--- src/rtl/eth_rx_hdr_filter.sv ---
// eth_rx_hdr_filter
// Receives 8-bit AXI-Stream Ethernet frames, strips the 14-byte Ethernet II
// header, filters on destination MAC and forwards the payload as a new 8-bit
// stream. Accepted headers are presented on a valid/ready sideband.
//
// Handshake semantics (all three interfaces): a transfer happens on a rising
// clk edge where valid and ready are both high. A source never drops valid or
// changes its payload while valid is high and ready is low. hdr_valid obeys
// this rule: once raised, it and the header fields hold until hdr_ready.
//
// Frame flow:
//   HDR     : rx always ready; bytes 0..13 shifted into the header registers.
//             tlast on any of them -> truncated frame, stay in HDR.
//             Byte 13 without tlast -> filter decision.
//   HDR_OUT : header offered on hdr_valid; rx stalled until hdr_ready.
//   PAYLOAD : combinational pass-through with full backpressure.
//   DROP    : rx always ready, beats discarded until tlast.

module eth_rx_hdr_filter #(
    parameter bit ENABLE_FILTER       = 1'b1,
    parameter bit ACCEPT_BROADCAST    = 1'b1,
    parameter bit ACCEPT_MULTICAST    = 1'b0,
    parameter int RX_TDATA_WIDTH      = 8,
    parameter int PAYLOAD_TDATA_WIDTH = 8
) (
    input  logic                           clk,
    input  logic                           reset,
    input  logic [47:0]                    local_mac,

    input  logic [RX_TDATA_WIDTH-1:0]      rx_tdata,
    input  logic                           rx_tvalid,
    output logic                           rx_tready,
    input  logic                           rx_tlast,
    input  logic                           rx_tuser,

    output logic [PAYLOAD_TDATA_WIDTH-1:0] payload_tdata,
    output logic                           payload_tvalid,
    input  logic                           payload_tready,
    output logic                           payload_tlast,
    output logic                           payload_tuser,

    output logic                           hdr_valid,
    input  logic                           hdr_ready,
    output logic [47:0]                    hdr_dest_mac,
    output logic [47:0]                    hdr_src_mac,
    output logic [15:0]                    hdr_ethertype,

    output logic                           stat_frame_dropped,
    output logic                           stat_hdr_truncated,

    output logic [1:0]                     fsm_state
);

    // Both streams are byte-wide; any other width is a configuration error.
    if (RX_TDATA_WIDTH != 8 || PAYLOAD_TDATA_WIDTH != 8) begin : g_width_error
        $error("eth_rx_hdr_filter: both AXI-Stream TDATA widths must be 8");
    end

    typedef enum logic [1:0] {
        HDR     = 2'd0,
        HDR_OUT = 2'd1,
        PAYLOAD = 2'd2,
        DROP    = 2'd3
    } state_t;

    localparam logic [3:0]  LAST_HDR_BYTE = 4'd13;
    localparam logic [47:0] BCAST_MAC     = 48'hFFFF_FFFF_FFFF;

    state_t     state;
    logic [3:0] byte_cnt;

    logic       rx_beat;
    logic       dest_is_bcast;
    logic       dest_is_local;
    logic       dest_is_group;
    logic       filter_accept;

    assign fsm_state = state;
    assign rx_beat   = rx_tvalid & rx_tready;

    // Destination classification. The filter is evaluated on the beat that
    // carries byte 13; the destination field has been complete since byte 5,
    // so the registered value already holds every in-flight dest byte.
    always_comb begin
        dest_is_bcast = (hdr_dest_mac == BCAST_MAC);
        dest_is_local = (hdr_dest_mac == local_mac);
        dest_is_group = hdr_dest_mac[40] & ~dest_is_bcast;
        filter_accept = ~ENABLE_FILTER
                      | dest_is_local
                      | (ACCEPT_BROADCAST & dest_is_bcast)
                      | (ACCEPT_MULTICAST & dest_is_group);
    end

    // Stream steering: rx ready and the payload pass-through per state.
    // Ready is forced low while reset is asserted.
    always_comb begin
        rx_tready      = 1'b0;
        payload_tvalid = 1'b0;
        payload_tdata  = rx_tdata;
        payload_tlast  = rx_tlast;
        // The bad-frame flag is only meaningful on the closing beat.
        payload_tuser  = rx_tuser & rx_tlast;
        if (!reset) begin
            case (state)
                HDR: begin
                    rx_tready = 1'b1;
                end
                DROP: begin
                    rx_tready = 1'b1;
                end
                PAYLOAD: begin
                    rx_tready      = payload_tready;
                    payload_tvalid = rx_tvalid;
                end
                default: begin
                    rx_tready = 1'b0;
                end
            endcase
        end
    end

    // Frame FSM: header capture, filter decision, header handoff, payload/drop
    // tracking, plus the registered header sideband and statistics pulses.
    always_ff @(posedge clk) begin
        if (reset) begin
            state              <= HDR;
            byte_cnt           <= 4'd0;
            hdr_valid          <= 1'b0;
            hdr_dest_mac       <= 48'd0;
            hdr_src_mac        <= 48'd0;
            hdr_ethertype      <= 16'd0;
            stat_frame_dropped <= 1'b0;
            stat_hdr_truncated <= 1'b0;
        end else begin
            stat_frame_dropped <= 1'b0;
            stat_hdr_truncated <= 1'b0;

            case (state)
                HDR: begin
                    if (rx_beat) begin
                        // Big-endian shift into the field the byte belongs to.
                        if (byte_cnt < 4'd6) begin
                            hdr_dest_mac <= {hdr_dest_mac[39:0], rx_tdata[7:0]};
                        end else if (byte_cnt < 4'd12) begin
                            hdr_src_mac <= {hdr_src_mac[39:0], rx_tdata[7:0]};
                        end else begin
                            hdr_ethertype <= {hdr_ethertype[7:0], rx_tdata[7:0]};
                        end

                        if (rx_tlast) begin
                            // Frame ended inside the header, including a frame
                            // with no payload at all.
                            stat_hdr_truncated <= 1'b1;
                            byte_cnt           <= 4'd0;
                        end else if (byte_cnt == LAST_HDR_BYTE) begin
                            byte_cnt <= 4'd0;
                            if (filter_accept) begin
                                hdr_valid <= 1'b1;
                                state     <= HDR_OUT;
                            end else begin
                                stat_frame_dropped <= 1'b1;
                                state              <= DROP;
                            end
                        end else begin
                            byte_cnt <= byte_cnt + 4'd1;
                        end
                    end
                end

                HDR_OUT: begin
                    if (hdr_ready) begin
                        hdr_valid <= 1'b0;
                        state     <= PAYLOAD;
                    end
                end

                PAYLOAD: begin
                    if (rx_beat && rx_tlast) begin
                        byte_cnt <= 4'd0;
                        state    <= HDR;
                    end
                end

                DROP: begin
                    if (rx_beat && rx_tlast) begin
                        byte_cnt <= 4'd0;
                        state    <= HDR;
                    end
                end

                default: begin
                    state <= HDR;
                end
            endcase
        end
    end

endmodule

--- config.mk ---
export PLATFORM = ihp-sg13g2
export DESIGN_NAME = eth_rx_hdr_filter
export DESIGN_NICKNAME = d
export VERILOG_FILES = /design/src/rtl/eth_rx_hdr_filter.sv
export SDC_FILE = /design/constraint.sdc
export NUM_CORES = 1
export LEC_CHECK = 0
export BUFFER_PORTS_ARGS = -buffer_cell sg13g2_buf_1
export CAP_MARGIN = 10
export CORE_ASPECT_RATIO = 0.7
export CORE_MARGIN = 20
export CORE_UTILIZATION = 57
export DETAILED_ROUTE_END_ITERATION = 7
export PLACE_DENSITY = 0.94
export SYNTH_ARGS = -nofsm -noshare
export SYNTH_HDL_FRONTEND = slang
export SYNTH_SLANG_ARGS = --single-unit
export TNS_END_PERCENT = 100
--- constraint.sdc ---
create_clock -name clk -period 2.2 [get_ports clk]
set_clock_uncertainty 0.1 [all_clocks]
set_input_delay 0.22 -clock clk [delete_from_list [all_inputs] [get_ports clk]]
set_output_delay 0.22 -clock clk [all_outputs]
set_load 0.02 [all_outputs]
### Word-level counts from Yosys, hierarchy flattened

Index checks and enable logic that the tools add are counted.
W data, S select, Z words.

* divide/modulo/power cells: 0
* magnitude comparators: 2
* equality and inequality tests: 12
* multiplexer cells: 24
* add/sub/neg operators: 1
* bitwise operators: 8
* shift-type cells: 0
* multipliers: 0
* reductions and logical operators: 14

Operators with widths (number)
* $eq A48 B48 Y1: 1
* $eq A48 B48 Y1 const B: 1
* $mux W4: 4
* $mux W2: 6
* $mux W1: 10
* $ne A2 B2 Y1 const B: 5
* $pmux W4 S2: 1
* $reduce_and A4 Y1: 2
* $pmux W2 S3: 1
* $reduce_and A3 Y1: 2
* $reduce_and A6 Y1: 1
* $not A1 Y1: 5
* $reduce_and A5 Y1: 1
* $reduce_or A5 Y1: 1
* $add A4 B1 Y4 const B: 1
* $eq A2 B2 Y1 const B: 2
* $eq A4 B4 Y1 const B: 1
* $lt A4 B3 Y1 const B: 1
* $lt A4 B4 Y1 const B: 1
* $pmux W1 S2: 2
* $reduce_bool A2 Y1: 2
* $reduce_or A2 Y1: 2
* $reduce_or A3 Y1: 1
* $and A1 B1 Y1: 2
* 5 further kinds: 5

* ROM bits: 0
* output and inout bits: 129
* bits in latches: 0
* word-level logic and storage cells: 69
* input port bits: 63
* register bits: 121
* bits in writable memories: 0
* memories kept: 0

### Longest topological paths before layout

Gate-level depths: netlist of the first run.

* depth in word-level cells: 8
* mapped depth: 9
* mapped depth without buffers: 6

### Worst setup path after synthesis of the first run

OpenSTA, ideal clock, no wires.

* kind: input -> register
* from: input reset
* to: register hdr_dest_mac[26]
* stages on the path: 9
* path slack: 906 ps
* required time: 1974 ps
* buffers on the path: 4
* library setup time: 126 ps
* arrival time: 1067 ps
* cells stage by stage: buf_2 -> nand2b_2 -> nor3_2 -> and2_1 -> buf_2 -> buf_8 -> buf_8 -> nand2_1 -> a21oi_1

* word-level cells in the longest chain between the ends: 3

RTL lines
* start, declared: line 27 `input logic reset,`
* $mux W1: line 103 `if (!reset) begin`
* $and A1 B1 Y1: line 79 `assign rx_beat = rx_tvalid & rx_tready;`
* $reduce_and A3 Y1 (no line)
* end signal, assigned: line 143 `hdr_dest_mac <= {hdr_dest_mac[39:0], rx_tdata[7:0]};`
* end, declared: line 44 `output logic [47:0] hdr_dest_mac,`

Parallel ways exist; a longest one is shown, timed or not.
A chain may end at the register's enable or synchronous reset.

### Worst setup path in the final report of the first run

* from: input reset
* to: register hdr_src_mac[14]

* word-level cells in the longest chain between the ends: 3

RTL lines
* $mux W1: line 103
* $and A1 B1 Y1: line 79
* $reduce_and A4 Y1 (no line)
* end signal, assigned: line 145 `hdr_src_mac <= {hdr_src_mac[39:0], rx_tdata[7:0]};`
* end, declared: line 45 `output logic [47:0] hdr_src_mac,`

Parallel ways exist; a longest one is shown, timed or not.

==> flow_results.org, run 1 <==
** Detailed routing
- The final layout contains routed wiring with a total length of 28,330 µm.
- Dividing the detail-routed wire length by the instance count gives 27.21 µm.
- Total via count after detailed routing :: 5,785
- Pre-antenna DRT Iters :: 4
- After detailed routing, the number of remaining DRC violations is 0.
- Dividing the detail-routed via count by the number of cells gives 5.557.
- Routed Antenna Nets :: 0
- Count of routing violations after the opening detailed-route iteration :: 432

** Worst hold path
- Hold WC Path Type :: in -> reg
- The worst hold path begins at rx_tdata[6].

** Synthesis
- Of the total synthesized cell area, the portion taken by AND, OR, NAND and NOR gates is 22.43%.
- Averaged over all synthesized cells, the footprint is 16.35 µm².
- Gate Count Post-Synth :: 662
- Most used flip-flop cell after synthesis :: dfrbpq_1
- Cell type contributing the most total cell area after synthesis :: dfrbpq_1
- Share of synthesized area spent on multiplexers :: 0%
- Post-synthesis instance area :: 10,820 µm²
- By area, the combinational part of the netlist is dominated by simple AND/OR/NAND/NOR gates.
- By area the synthesized netlist is led by dfrbpq_1 (55%), nand2_1 (15%), a21oi_1 (10%).
- Summed over its instances, the top area cell type makes up 54.78% of the synthesized netlist area.
- Summing the areas of all xor and xnor instances in the mapped netlist gives 6.439% of the synthesized area.
- Synthesized flop and latch total :: 121
- Synthesis instantiated 29 different standard cells from the library.
- Ranked by instance count, the synthesized netlist is headed by nand2_1 (227), a21oi_1 (121), dfrbpq_1 (121).
- Cell with the most instances after synthesis :: nand2_1
- Sequential fraction of the synthesis area :: 54.78%
- Area fraction in compound gates after synthesis :: 10.95%
- Synth Warn # :: 1

** Status
- The run finished, with violations left.
- Violations in the final reports :: fanout limit

** Power and ir drop
- In this run the static leakage power is 307.8 nW.
- Pwr Density :: 425.5 nW/µm²
- Worst IR drop on VDD :: 8.414 mV

** Placement
- The congestion estimate from routability-driven global placement came to 0.5906.
- Dpl hpwl :: 21,370 µm
- During placement, the flow inserted port buffers numbering 191.
- Number of cells in the design after placement :: 978

** Worst setup path
- Crit path to :: hdr_src_mac[14]
- Cell type of the slowest stage on the worst timing path :: dlygate4sd3_1
- The worst register-to-register path ends at fsm_state[1].
- Cells on worst reg2reg path :: 7
- Slowest cell delay on critical path :: 0.36 ns
- STA classifies the critical path startpoint as an input pin.
- The cell that appears most often on the critical path is buf_1.
- The worst setup path is captured at a register.
- Arrival time of data at the critical path endpoint :: 1.93 ns
- The worst register-to-register path has a setup slack of 0.58 ns.
- In this run the worst setup path begins at reset.
- Crit-path cells :: dlygate4sd3_1 -> buf_1 -> nand2b_2 -> nor3_2 -> nor2b_2 -> buf_1 -> buf_1 -> nand2_1 -> a21oi_1
- STA puts the critical path data required time at 2.32 ns.
- The worst register-to-register path begins at fsm_state[1].
- Worst setup path category :: in -> reg
- In this run the worst path has a maximum fanout of 8.

** Timing
- Highest clock rate :: 551.3 MHz
- Of the available clock period, the critical path in the final layout requires 82.45%.
- Max-Slew Margin vs Limit :: 83.34%
- For the final routed database, the setup TNS stands at 0 ns.
- Unrepaired setup endpoints after global routing :: no
- At the pin with the least slew margin, the transition time is 0.4177 ns.
- Setup violations remaining at the end of the flow were counted as 0.
- Pins over their fanout limit :: 1
- Number of slew-limit violations in the final report :: 0
- Final hold violation count :: 0
- Crit path time final :: 1.814 ns

** Clock tree
- In this run the clock root is driven by a buf_8.
- The later pin in the worst-skew pair is clocked with a latency of 0.36 ns.
- The clock passes through at most 3 buffers.
- In this run, CTS created clock tree buffers numbering 49.
- Counting every sink on the clock net gives 121.
- TritonCTS clock tree :: done
- After clock tree synthesis, the clock-pin slew on the worst setup and hold paths is 0.02 ns.
- Post-CTS timing repair inserted 0 buffers for setup.
- Clock H-tree levels :: 5

** Global route
- In the global route stage, overall resource usage came out at 12.10%.
- The initial antenna violation count was 0.
- Grt total ovfl :: 0
- The first global-routing pass estimated 43,790 µm of wire.
- Entering global routing, the biggest net connects 17 pins.
- The via count of the first global-routing pass came to 5,955.

** Run
- Across the run, the number of max-cap violations was 0.

** Floorplanning
- Die footprint :: 31,780 µm²
- During I/O placement, the number of pins put on the boundary was 192.
- From left edge to right edge, the die measures 204.7 µm.
- Starting Density :: 60.13%
- The core region is 18,000 µm².
- Number of tap instances :: 0
- Number of placement rows :: 29
- From bottom edge to top edge, the die measures 155.3 µm.

** Cells and area
- Fraction of final layout cells sized beyond drive strength 1 :: 5.379%
- 0 antenna diodes ended up in the layout.
- From synthesis to final layout, the design area changed by 35.04%.
- The finished layout holds 1,041 standard cells, fillers aside.
- Nets :: 1,099
- Cells fill 81.21% of the core in the end.
per-stage QoR:
stage	power (mW)	cell area, µm²	setup WS [ns]	hold WS [ns]
5_1_grt	6.354	14610	0.2825	0.003052
6_report	6.218	14610	0.3861	0.01278
4_1_cts	6.212	14610	0.4187	0.004172
3_3_place_gp	3.201	12960	0.5222	0.1851
2_1_floorplan	3.139	11690	0.9064	0.2065
3_5_place_dp	3.207	12960	0.4349	0.1894
where the power goes:
group,total (mW),switching (mW),internal [mW]
registers,3.01,0.0123,3.00
clock network,3.01,0.855,2.16
logic,0.195,0.130,0.0649
worst max-delay path: cells and delay by family:
kind	cells	cell delay [ns]
simple gates	4	0.72
compound gates	1	0.09
buf+inv	4	0.89
layer usage:
layer,GRT usage [%],up-vias,routed length (µm)
Metal5,0,-,20
Metal4,0.2399,3,970
Metal3,18.73,197,12480
Metal2,30.92,2667,14850
Metal1,-,2918,-
flip-flops by register name, indices dropped and copies added (netlist names):
signal / cells
byte_cnt: 4
fsm_state: 2
hdr_dest_mac: 48
stat_frame_dropped: 1
hdr_src_mac: 48
hdr_valid: 1
stat_hdr_truncated: 1
hdr_ethertype: 16
how the worst min path moves through the flow:
stage,to,cells after the start
floorplan,stat_hdr_truncated,1
global placement,hdr_src_mac[45],2
detailed placement,hdr_src_mac[45],2
CTS,hdr_ethertype[3],3
global route,hdr_ethertype[3],3
finish,hdr_dest_mac[6],3
cell type report:
| cell class | count | area (µm²) |
|---|---|---|
| clock buffers | 49 | 1504 |
| clock inverters | 7 | 38.10 |
| fillers | 707 | 3382 |
| inverters | 6 | 32.66 |
| multi-input cells | 481 | 4309 |
| flip-flops and latches | 121 | 5928 |
| tie cells | 121 | 878.2 |
| repair buffers | 256 | 1923 |
repair_timing:
| action | 4_1_cts | 5_1_grt |
|---|---|---|
| resized for setup | 0 | 0 |
| hold buffers | 7 | 0 |
| hold endpoints to repair | 13 | 0 |
logic make-up after synthesis:
| logic type | after synthesis |
|---|---|
| simple gates | 303 |
| compound gates | 130 |
| flops | 121 |
| buf+inv | 59 |
| xor+xnor | 48 |
| other cells | 1 |
cells in the final DEF (no fill, tap or decap):
| master | Yosys | layout |
|---|---|---|
| buf_2 | 14 | 1 |
| nor3_1 | 7 | 7 |
| dlygate4sd3_1 | 0 | 7 |
| nand2b_2 | 2 | 2 |
| or2_1 | 1 | 1 |
| a221oi_1 | 1 | 1 |
| buf_1 | 28 | 248 |
| and3_1 | 2 | 2 |
| nor3_2 | 1 | 1 |
| nor2_1 | 8 | 8 |
| buf_16 | 0 | 16 |
| nor4_1 | 11 | 11 |
| or3_1 | 1 | 1 |
| nor2b_1 | 3 | 3 |
| a21oi_1 | 121 | 121 |
| inv_1 | 6 | 13 |
| nand2_2 | 2 | 2 |
| o21ai_1 | 8 | 8 |
| dfrbpq_1 | 121 | 121 |
| nor2b_2 | 1 | 1 |
| xnor2_1 | 32 | 32 |
| nand3b_1 | 2 | 2 |
| nand4_1 | 23 | 23 |
| nand2b_1 | 1 | 1 |
| nand3_1 | 2 | 2 |
| and2_1 | 9 | 9 |
| tiehi | 1 | 121 |
| xor2_1 | 16 | 16 |
| buf_8 | 6 | 33 |
| nand2_1 | 227 | 227 |
Power figures use the tool's default switching activity.
==> run 2, diff against run 1 <==
--- a/config.mk
+++ b/config.mk
@@ -9,9 +9,9 @@
 export CAP_MARGIN = 10
 export CORE_ASPECT_RATIO = 0.7
 export CORE_MARGIN = 20
-export CORE_UTILIZATION = 57
+export CORE_UTILIZATION = 53
 export DETAILED_ROUTE_END_ITERATION = 7
-export PLACE_DENSITY = 0.94
+export PLACE_DENSITY = 0.88
 export SYNTH_ARGS = -nofsm -noshare
 export SYNTH_HDL_FRONTEND = slang
 export SYNTH_SLANG_ARGS = --single-unit
==> constraint.sdc (replaced) <==
create_clock -name clk -period 1.8 [get_ports clk]
set_clock_uncertainty 0.1 [all_clocks]
set_input_delay 0.18 -clock clk [delete_from_list [all_inputs] [get_ports clk]]
set_output_delay 0.18 -clock clk [all_outputs]
set_load 0.02 [all_outputs]
==> run 2 against run 1 <==
Against the previous run: the run still ends with fanout limit unresolved; clock power rose by 22%; global-route usage decreased by 0.96 points; final cell count up 0.67%; die area rose by 5.8%; critical endpoint is now hdr_src_mac[3]; core utilization decreased by 5.0 points; setup slack worse by 0.24 ns; hold slack gained 0.017 ns; sequential power grew 22%; combinational power up 24%; critical path depth stayed put; flip-flop and latch count unchanged; clock-buffer cell count unchanged.
==> flow_results.org, run 2 (synthesized netlist as in run 1, its figures left out) <==
** Floorplanning
- Die span in x :: 210.8 µm (+3.0%)
- Starting Density :: 56.00% (-4.1 points)
- Top-level I/O count :: 192 (unchanged)
- The area of the die is 33,630 µm² (+5.8%).
- The row count was 30 (+3.4%).
- Core area :: 19,320 µm² (+7.4%)
- Number of tap instances :: 0 (unchanged)
- Chip height :: 159.6 µm (+2.7%)

** Placement
- Placed cell area :: 13,010 µm² (+0.42%)
- Number of cells in the design after placement :: 981 (+0.31%)
- The estimated wirelength of the detail-placed design came to 21,190 µm (-0.83%).
- The port buffer count is 191 (unchanged).
- The last weighted congestion value of the routability-driven placer was 0.5758 (-2.5%).
- The post-placement setup slack came to 0.1894 ns (-0.2455 ns).

** Power and ir drop
- The leakage power was 378.9 nW (+23%).
- The switching power total came to 1.207 mW (+21%).
- Worst IR drop on VDD :: 16.62 mV (+97%)
- The internal power is 6.386 mW (+22%).
- Overall power :: 7.594 mW (+22%)
- Pwr Density :: 515.4 nW/µm² (+21%)
- Part of the total power dissipated in sequential elements :: 48.4% (about the same)
- Combinational Power Share :: 3.2% (about the same)
- The power share of the clock group came to 48.4% (about the same).
- The switching part of the total was 15.90% (-0.14 points).

** Worst setup path
- The register-to-register path setup slack was 0.29 ns (-0.29 ns).
- Crit path capture type :: register
- The required time of the critical path came to 1.92 ns (-0.40 ns).
- The logic depth of the worst register-to-register path came to 7 (unchanged).
- The arrival time of data at the critical path endpoint was 1.78 ns (-0.15 ns).
- Largest fanout on the critical path :: 8 (unchanged)
- The worst setup path is of the in -> reg kind.
- In this run the critical register-to-register path is captured at fsm_state[1].
- Reg-to-Reg Start :: fsm_state[1]
- Launching element type of the critical path :: input pin

** Worst hold path
- The startpoint identified for the worst hold timing path is rx_tvalid.
- Hold-critical path endpoint :: stat_hdr_truncated
- Hold WC Path Type :: in -> reg
- The number of cells traversed by the worst hold path came to 4 (+1).

** Cells and area
- Area overhead of the layout relative to synthesis :: 36.15%
- Commonest cells after routing, fill and taps aside :: buf_1 (247), nand2_1 (227), a21oi_1 (121), dfrbpq_1 (121), tiehi (121)
- The layout cell share with drive strength beyond 1 came to 5.725% (+0.35 points).
- Final antenna diode count :: 0 (unchanged)
- Non-filler cells in the finished layout :: 1,048 (+0.67%)
- Largest registers in the final layout :: hdr_dest_mac x48, hdr_src_mac x48, hdr_ethertype x16
- Nets :: 1,106 (+0.64%)
- The share of the core filled with cells in the final layout was 76.24% (-5.0 points).
- Most common cell after layout, fill and taps aside :: buf_1
- The final instance area came to 14,730 µm² (+0.82%).

** Global route
- The initial antenna violation count came to 0 (unchanged).
- Grt total ovfl :: 0 (unchanged)
- The Metal2 track demand over resource in global routing came to 27.93% (-3.0 points).
- Largest net degree at the start of global routing :: 17 (unchanged)
- The global-route Metal4 utilization is 0.1574% (-0.083 points).
- The via count of the first global-routing pass was 5,962 (+0.12%).
- Total routing resource utilization after global routing :: 11.13% (-0.96 points)
- Global routing Metal3 resource utilization :: 17.63% (-1.1 points)
- Metal2 is the most crowded layer.
- The first-pass GRT wire length was 42,950 µm (-1.9%).

** Timing
- In the finished design, the share of the clock period the worst path needs comes to 91.99%.
- Setup repair after global routing left no endpoint under its margin.
- Crit path time final :: 1.656 ns
- The final count of negative-setup-slack endpoints came to 0 (unchanged).
- The worst hold-check slack was 0.02949 ns (+0.01671 ns).
- Pins over their fanout limit :: 1 (unchanged)
- Number of slew-limit violations in the final report :: 0 (unchanged)
- The sum of negative setup slack is 0 ns (unchanged).
- Final hold violation count :: 0 (unchanged)
- Timing would allow up to 603.9 MHz.
- Transition time at the pin with the least slew margin :: 0.4047 ns (-0.01303 ns)
- The final worst setup slack was 0.1442 ns (-0.2419 ns).
- The max-slew headroom at the worst pin was 83.86% (+0.52 points).

** Detailed routing
- The post-route DRC violation count came to 0 (unchanged).
- Total detailed-routing wirelength :: 27,910 µm (-1.5%)
- The average vias per placed instance came to 5.432 (-2.2%).
- Total via count after detailed routing :: 5,693 (-1.6%)
- The count of nets left with antenna violations after detail routing came to 0 (unchanged).
- Pre-antenna DRT Iters :: 4 (unchanged)
- The number of DRC violations after detailed-routing iteration 0 came to 373 (-14%).
- WL per Instance :: 26.63 µm (-2.1%)

** Clock tree
- The maximum buffer depth of the clock tree was 3 (unchanged).
- TritonCTS built the clock tree.
- Postcts setup bufs :: 0 (unchanged)
- The number of sinks driven by the clock tree was 121 (unchanged).
- Clock H-tree levels :: 5 (unchanged)
- Total clock buffers created by CTS :: 49 (unchanged)
- Worst skew pair latency :: 0.36 ns (about the same)
- Root Driver :: buf_8
- Clock Pin Slew Worst Setup and Hold Paths :: 0.02 ns (about the same)

** Status
- Outcome :: finished, violations left
- The final reports fail on fanout limit.

** Run
- The number of maximum-capacitance constraint violations was 0 (unchanged).
run 2: power by group through the flow:
stage | clock network (mW) | registers (mW) | logic, mW
finish | 3.67 | 3.68 | 0.242
global route | 3.83 | 3.68 | 0.266
CTS | 3.70 | 3.68 | 0.232
detailed placement | 0 | 3.71 | 0.215
global placement | 0 | 3.70 | 0.210
floorplan | 0 | 3.70 | 0.132
run 2: critical path, stage by stage:
cell	delay [ns]
dlygate4sd3_1	0.36
buf_1	0.14
nand2b_2	0.18
nor3_2	0.18
nor2b_2	0.25
buf_8	0.13
buf_1	0.16
nand2_1	0.10
a21oi_1	0.09
run 2: worst max path at each step:
stage,to,from,depth (start not counted)
after floorplan,hdr_dest_mac[26],reset,9
after global placement,hdr_src_mac[3],reset,7
after detailed placement,hdr_src_mac[44],reset,8
after CTS,hdr_src_mac[4],reset,9
after global routing,hdr_src_mac[3],reset,9
final,hdr_src_mac[3],reset,9
run 2: area by class of cell:
type	instances	area [µm²]
Clock buffer	49	1504
Clock inverter	7	38.10
Fill cell	846	4590
Inverter	6	32.66
Multi-Input combinational cell	481	4309
Sequential cell	121	5928
Tie cell	121	878.2
Timing Repair Buffer	263	2043
run 2: timing repair:
action / CTS / global route
gates resized for setup: 0 / 0
hold buffers: 11 / 0
endpoints found under the hold margin: 29 / 0
run 2: per-layer routing:
| metal | wire length (µm) | vias up |
|---|---|---|
| Metal1 | - | 2930 |
| Metal2 | 14560 | 2609 |
| Metal3 | 12440 | 148 |
| Metal4 | 864 | 6 |
| Metal5 | 43 | - |
==> run 3, diff against run 2 <==
--- a/config.mk
+++ b/config.mk
@@ -12,6 +12,7 @@
 export CORE_UTILIZATION = 53
 export DETAILED_ROUTE_END_ITERATION = 7
 export PLACE_DENSITY = 0.88
+export RECOVER_POWER = 50
 export SYNTH_ARGS = -nofsm -noshare
 export SYNTH_HDL_FRONTEND = slang
 export SYNTH_SLANG_ARGS = --single-unit
==> constraint.sdc (replaced) <==
create_clock -name clk -period 1.8 [get_ports clk]
set_clock_uncertainty 0.1 [all_clocks]
set_input_delay 0.18 -clock clk [delete_from_list [all_inputs] [get_ports clk]]
set_output_delay 0.18 -clock clk [all_outputs]
set_load 0.005 [all_outputs]
==> run 3 against run 2 <==
Against the previous run: the flow still finishes with violations (fanout limit); via count up 0.37%; maximum frequency up 6.5%; register-to-register slack worse by 0.02 ns; first-iteration DRC count up 2.1%; critical path depth down 3; clock power about the same; global-route usage down 0.30 points; hold slack better by 0.014 ns; core utilization about the same.
==> flow_results.org, run 3 (synthesized netlist as in run 1, its figures left out) <==
** Status
- The run finished, with violations left.
- Violations in the final reports :: fanout limit

** Detailed routing
- The average wire per cell in the routed design came to 25.83 µm (-3.0%).
- The post-route DRC violation count was 0 (unchanged).
- Count of routing violations after the opening detailed-route iteration :: 381 (+2.1%)
- Total via count after detailed routing :: 5,714 (+0.37%)
- Total detailed-routing wirelength :: 27,200 µm (-2.5%)
- The average vias per placed instance was 5.426 (-0.11%).
- Routed Antenna Nets :: 0 (unchanged)
- The first-pass iteration count of the detailed router was 5 (+1).

** Timing
- The clock period minus final worst setup slack was 1.555 ns (-0.1010 ns).
- The top achievable clock speed came to 643.1 MHz (+6.5%).
- Final sum of negative setup slack :: 0 ns (unchanged)
- Final hold violation count :: 0 (unchanged)
- The worst hold-check slack came to 0.04338 ns (+0.01389 ns).
- Unrepaired setup endpoints after global routing :: no
- Portion of the clock cycle consumed by the worst path in the final layout :: 86.38% (-5.6 points)
- Number of slew-limit violations in the final report :: 0 (unchanged)
- Max-Slew Margin vs Limit :: 84.43% (+0.56 points)
- Transition time at the pin with the least slew margin :: 0.3905 ns (-0.01415 ns)
- Final count of negative-setup-slack endpoints :: 0 (unchanged)
- The number of max-fanout violations in the final report was 1 (unchanged).

** Clock tree
- The number of sinks driven by the clock tree came to 121 (unchanged).
- Clock H-tree levels :: 5 (unchanged)
- The root buffer cell chosen for the clock tree is buf_8.
- The clock latency on the worst-skew pair came to 0.36 ns (about the same).
- The maximum buffer depth of the clock tree came to 3 (unchanged).
- Postcts setup bufs :: 0 (unchanged)
- The number of cells upsized or downsized after cts came to 0 (unchanged).
- The number of buffers inserted during clock tree synthesis was 49 (unchanged).
- The register clock-pin slew on the reported worst setup and hold paths came to 0.02 ns (about the same).
- TritonCTS clock tree :: done

** Global route
- The first-pass GRT wire length came to 42,080 µm (-2.0%).
- The via count of the first global-routing pass was 5,918 (-0.74%).
- The initial antenna violation count came to 0 (unchanged).
- The pin count of the biggest net entering global routing is 17 (unchanged).
- The total track usage came to 10.83% (-0.30 points).
- Grt total ovfl :: 0 (unchanged)

** Cells and area
- Nets :: 1,111 (+0.45%)
- The final instance area is 14,740 µm² (about the same).
- Leaving out fill and tap cells, the most frequent cells in the layout are buf_1 (256), nand2_1 (227), a21oi_1 (121), dfrbpq_1 (121), tiehi (121).
- Area overhead of the layout relative to synthesis :: 36.18% (about the same)
- The number of fill cells came to 840 (-0.71%).
- Flip-flop and latch area :: 5928 µm² (unchanged)
- Final antenna diode count :: 0 (unchanged)
- Most common cell after layout, fill and taps aside :: buf_1
- Fraction of final layout cells sized beyond drive strength 1 :: 5.318% (-0.41 points)
- The area used by multi-input combinational logic is 4309 µm² (unchanged).
- Largest registers in the final layout :: hdr_dest_mac x48, hdr_src_mac x48, hdr_ethertype x16

** Worst setup path
- STA classifies the critical path endpoint as an output port.
- Worst setup path category :: reg -> out
- Arrival time of data at the critical path endpoint :: 1.27 ns (-0.51 ns)
- Largest fanout on the critical path :: 6 (-2)
- Counting stages on the worst path, the most repeated cell is buf_1.
- The worst setup path is launched from a register.
- Traced cell by cell, the critical path runs through buf_1 -> buf_1 -> nor2_1 -> and2_1 -> nor3_1 -> buf_1.
- The cell family contributing the most delay on the critical path is buffers and inverters.
- For this design, the slowest cell found on the critical path is dfrbpq_1.
- The number of buffers and inverters on the critical path was 3 (-1).
- Slowest cell delay on critical path :: 0.22 ns (-0.14 ns)
- Worst endpoint required time :: 1.52 ns (-0.40 ns)

** Run
- The number of maximum-capacitance constraint violations was 0 (unchanged).

** Placement
- Dpl hpwl :: 21,070 µm (-0.59%)
- Placed cell area :: 13,010 µm² (about the same)
- The last weighted congestion value of the routability-driven placer is 0.5787 (+0.50%).
- The port buffer count is 191 (unchanged).

** Worst hold path
- Hold WC Path Type :: in -> reg

** Floorplanning
- Die footprint :: 33,630 µm² (unchanged)
- The core region area is 19,320 µm² (unchanged).
- Top-level I/O count :: 192 (unchanged)
- Die span in x :: 210.8 µm (unchanged)
- Number of placement rows :: 30 (unchanged)
- Chip height :: 159.6 µm (unchanged)
- The tap cell instance count is 0 (unchanged).
- Starting Density :: 56.00% (unchanged)

** Power and ir drop
- Worst IR drop on VDD :: 11.69 mV (-30%)
- Pwr Density :: 513.8 nW/µm² (-0.32%)
- Leakage dissipation :: 379.1 nW (about the same)
==> run 3: cell count changes in the layout (fill, tap and decap cells not counted) <==
cell   change
buf_8      -1
buf_1      +9
buf_4      -2
buf_2      -1
==> run 3: repair_timing <==
action,CTS,global route
hold endpoints to repair,25,0
hold buffers,11,0
setup endpoints to repair,0,0
==> run 3: power by group <==
part | internal, mW | switching [mW]
clock network | 2.64 | 1.03
logic | 0.0855 | 0.144
registers | 3.66 | 0.0144
==> run 3: per-stage QoR <==
stage / util (%) / cells / total power [mW] / worst slack, ns
floorplan: - / 782 / 3.824 / 0.5500
global placement: 67.35 / 986 / 3.903 / 0.3462
detailed placement: 67.35 / 986 / 3.908 / 0.2544
CTS: 76.26 / 1053 / 7.580 / 0.2625
global route: 76.26 / 1053 / 7.749 / 0.1517
finish: 76.26 / 1053 / 7.571 / 0.2451
==> run 3: path summary, 6_finish.rpt <==
kind / startpoint / to / slack, ns / cells past startpoint
setup reg to reg: fsm_state[0] / fsm_state[1] / 0.27 / 8
hold reg to reg: hdr_src_mac[40] / hdr_src_mac[40] / 0.19 / 2
hold / removal: reset / hdr_src_mac[47] / 0.04 / 3
setup / recovery: fsm_state[0] / rx_tready / 0.25 / 6
==> run 3: worst reg2reg max path, delay by kind of cell, from the launching register on <==
kind | cells | stage delay (ns)
and+or+nand+nor | 5 | 0.69
DFF | 1 | 0.21
buffers and inverters | 2 | 0.25
AOI/OAI and AO/OA | 1 | 0.16
==> run 3: cell type report <==
type                    count  share of cell area [%]
flip-flops and latches    121                   40.22
multi-input cells         481                   29.24
repair buffers            268                   13.89
clock buffers              49                   10.21
tie cells                 121                   5.959
clock inverters             7                  0.2586
inverters                   6                  0.2216
==> run 3: metal layers <==
metal / global-route usage [%] / wire (µm) / vias to the layer above
Metal1: - / - / 2953
Metal2: 26.70 / 13830 / 2589
Metal3: 17.61 / 12500 / 170
Metal4: 0.03934 / 858 / 2
Metal5: 0 / 3 / -
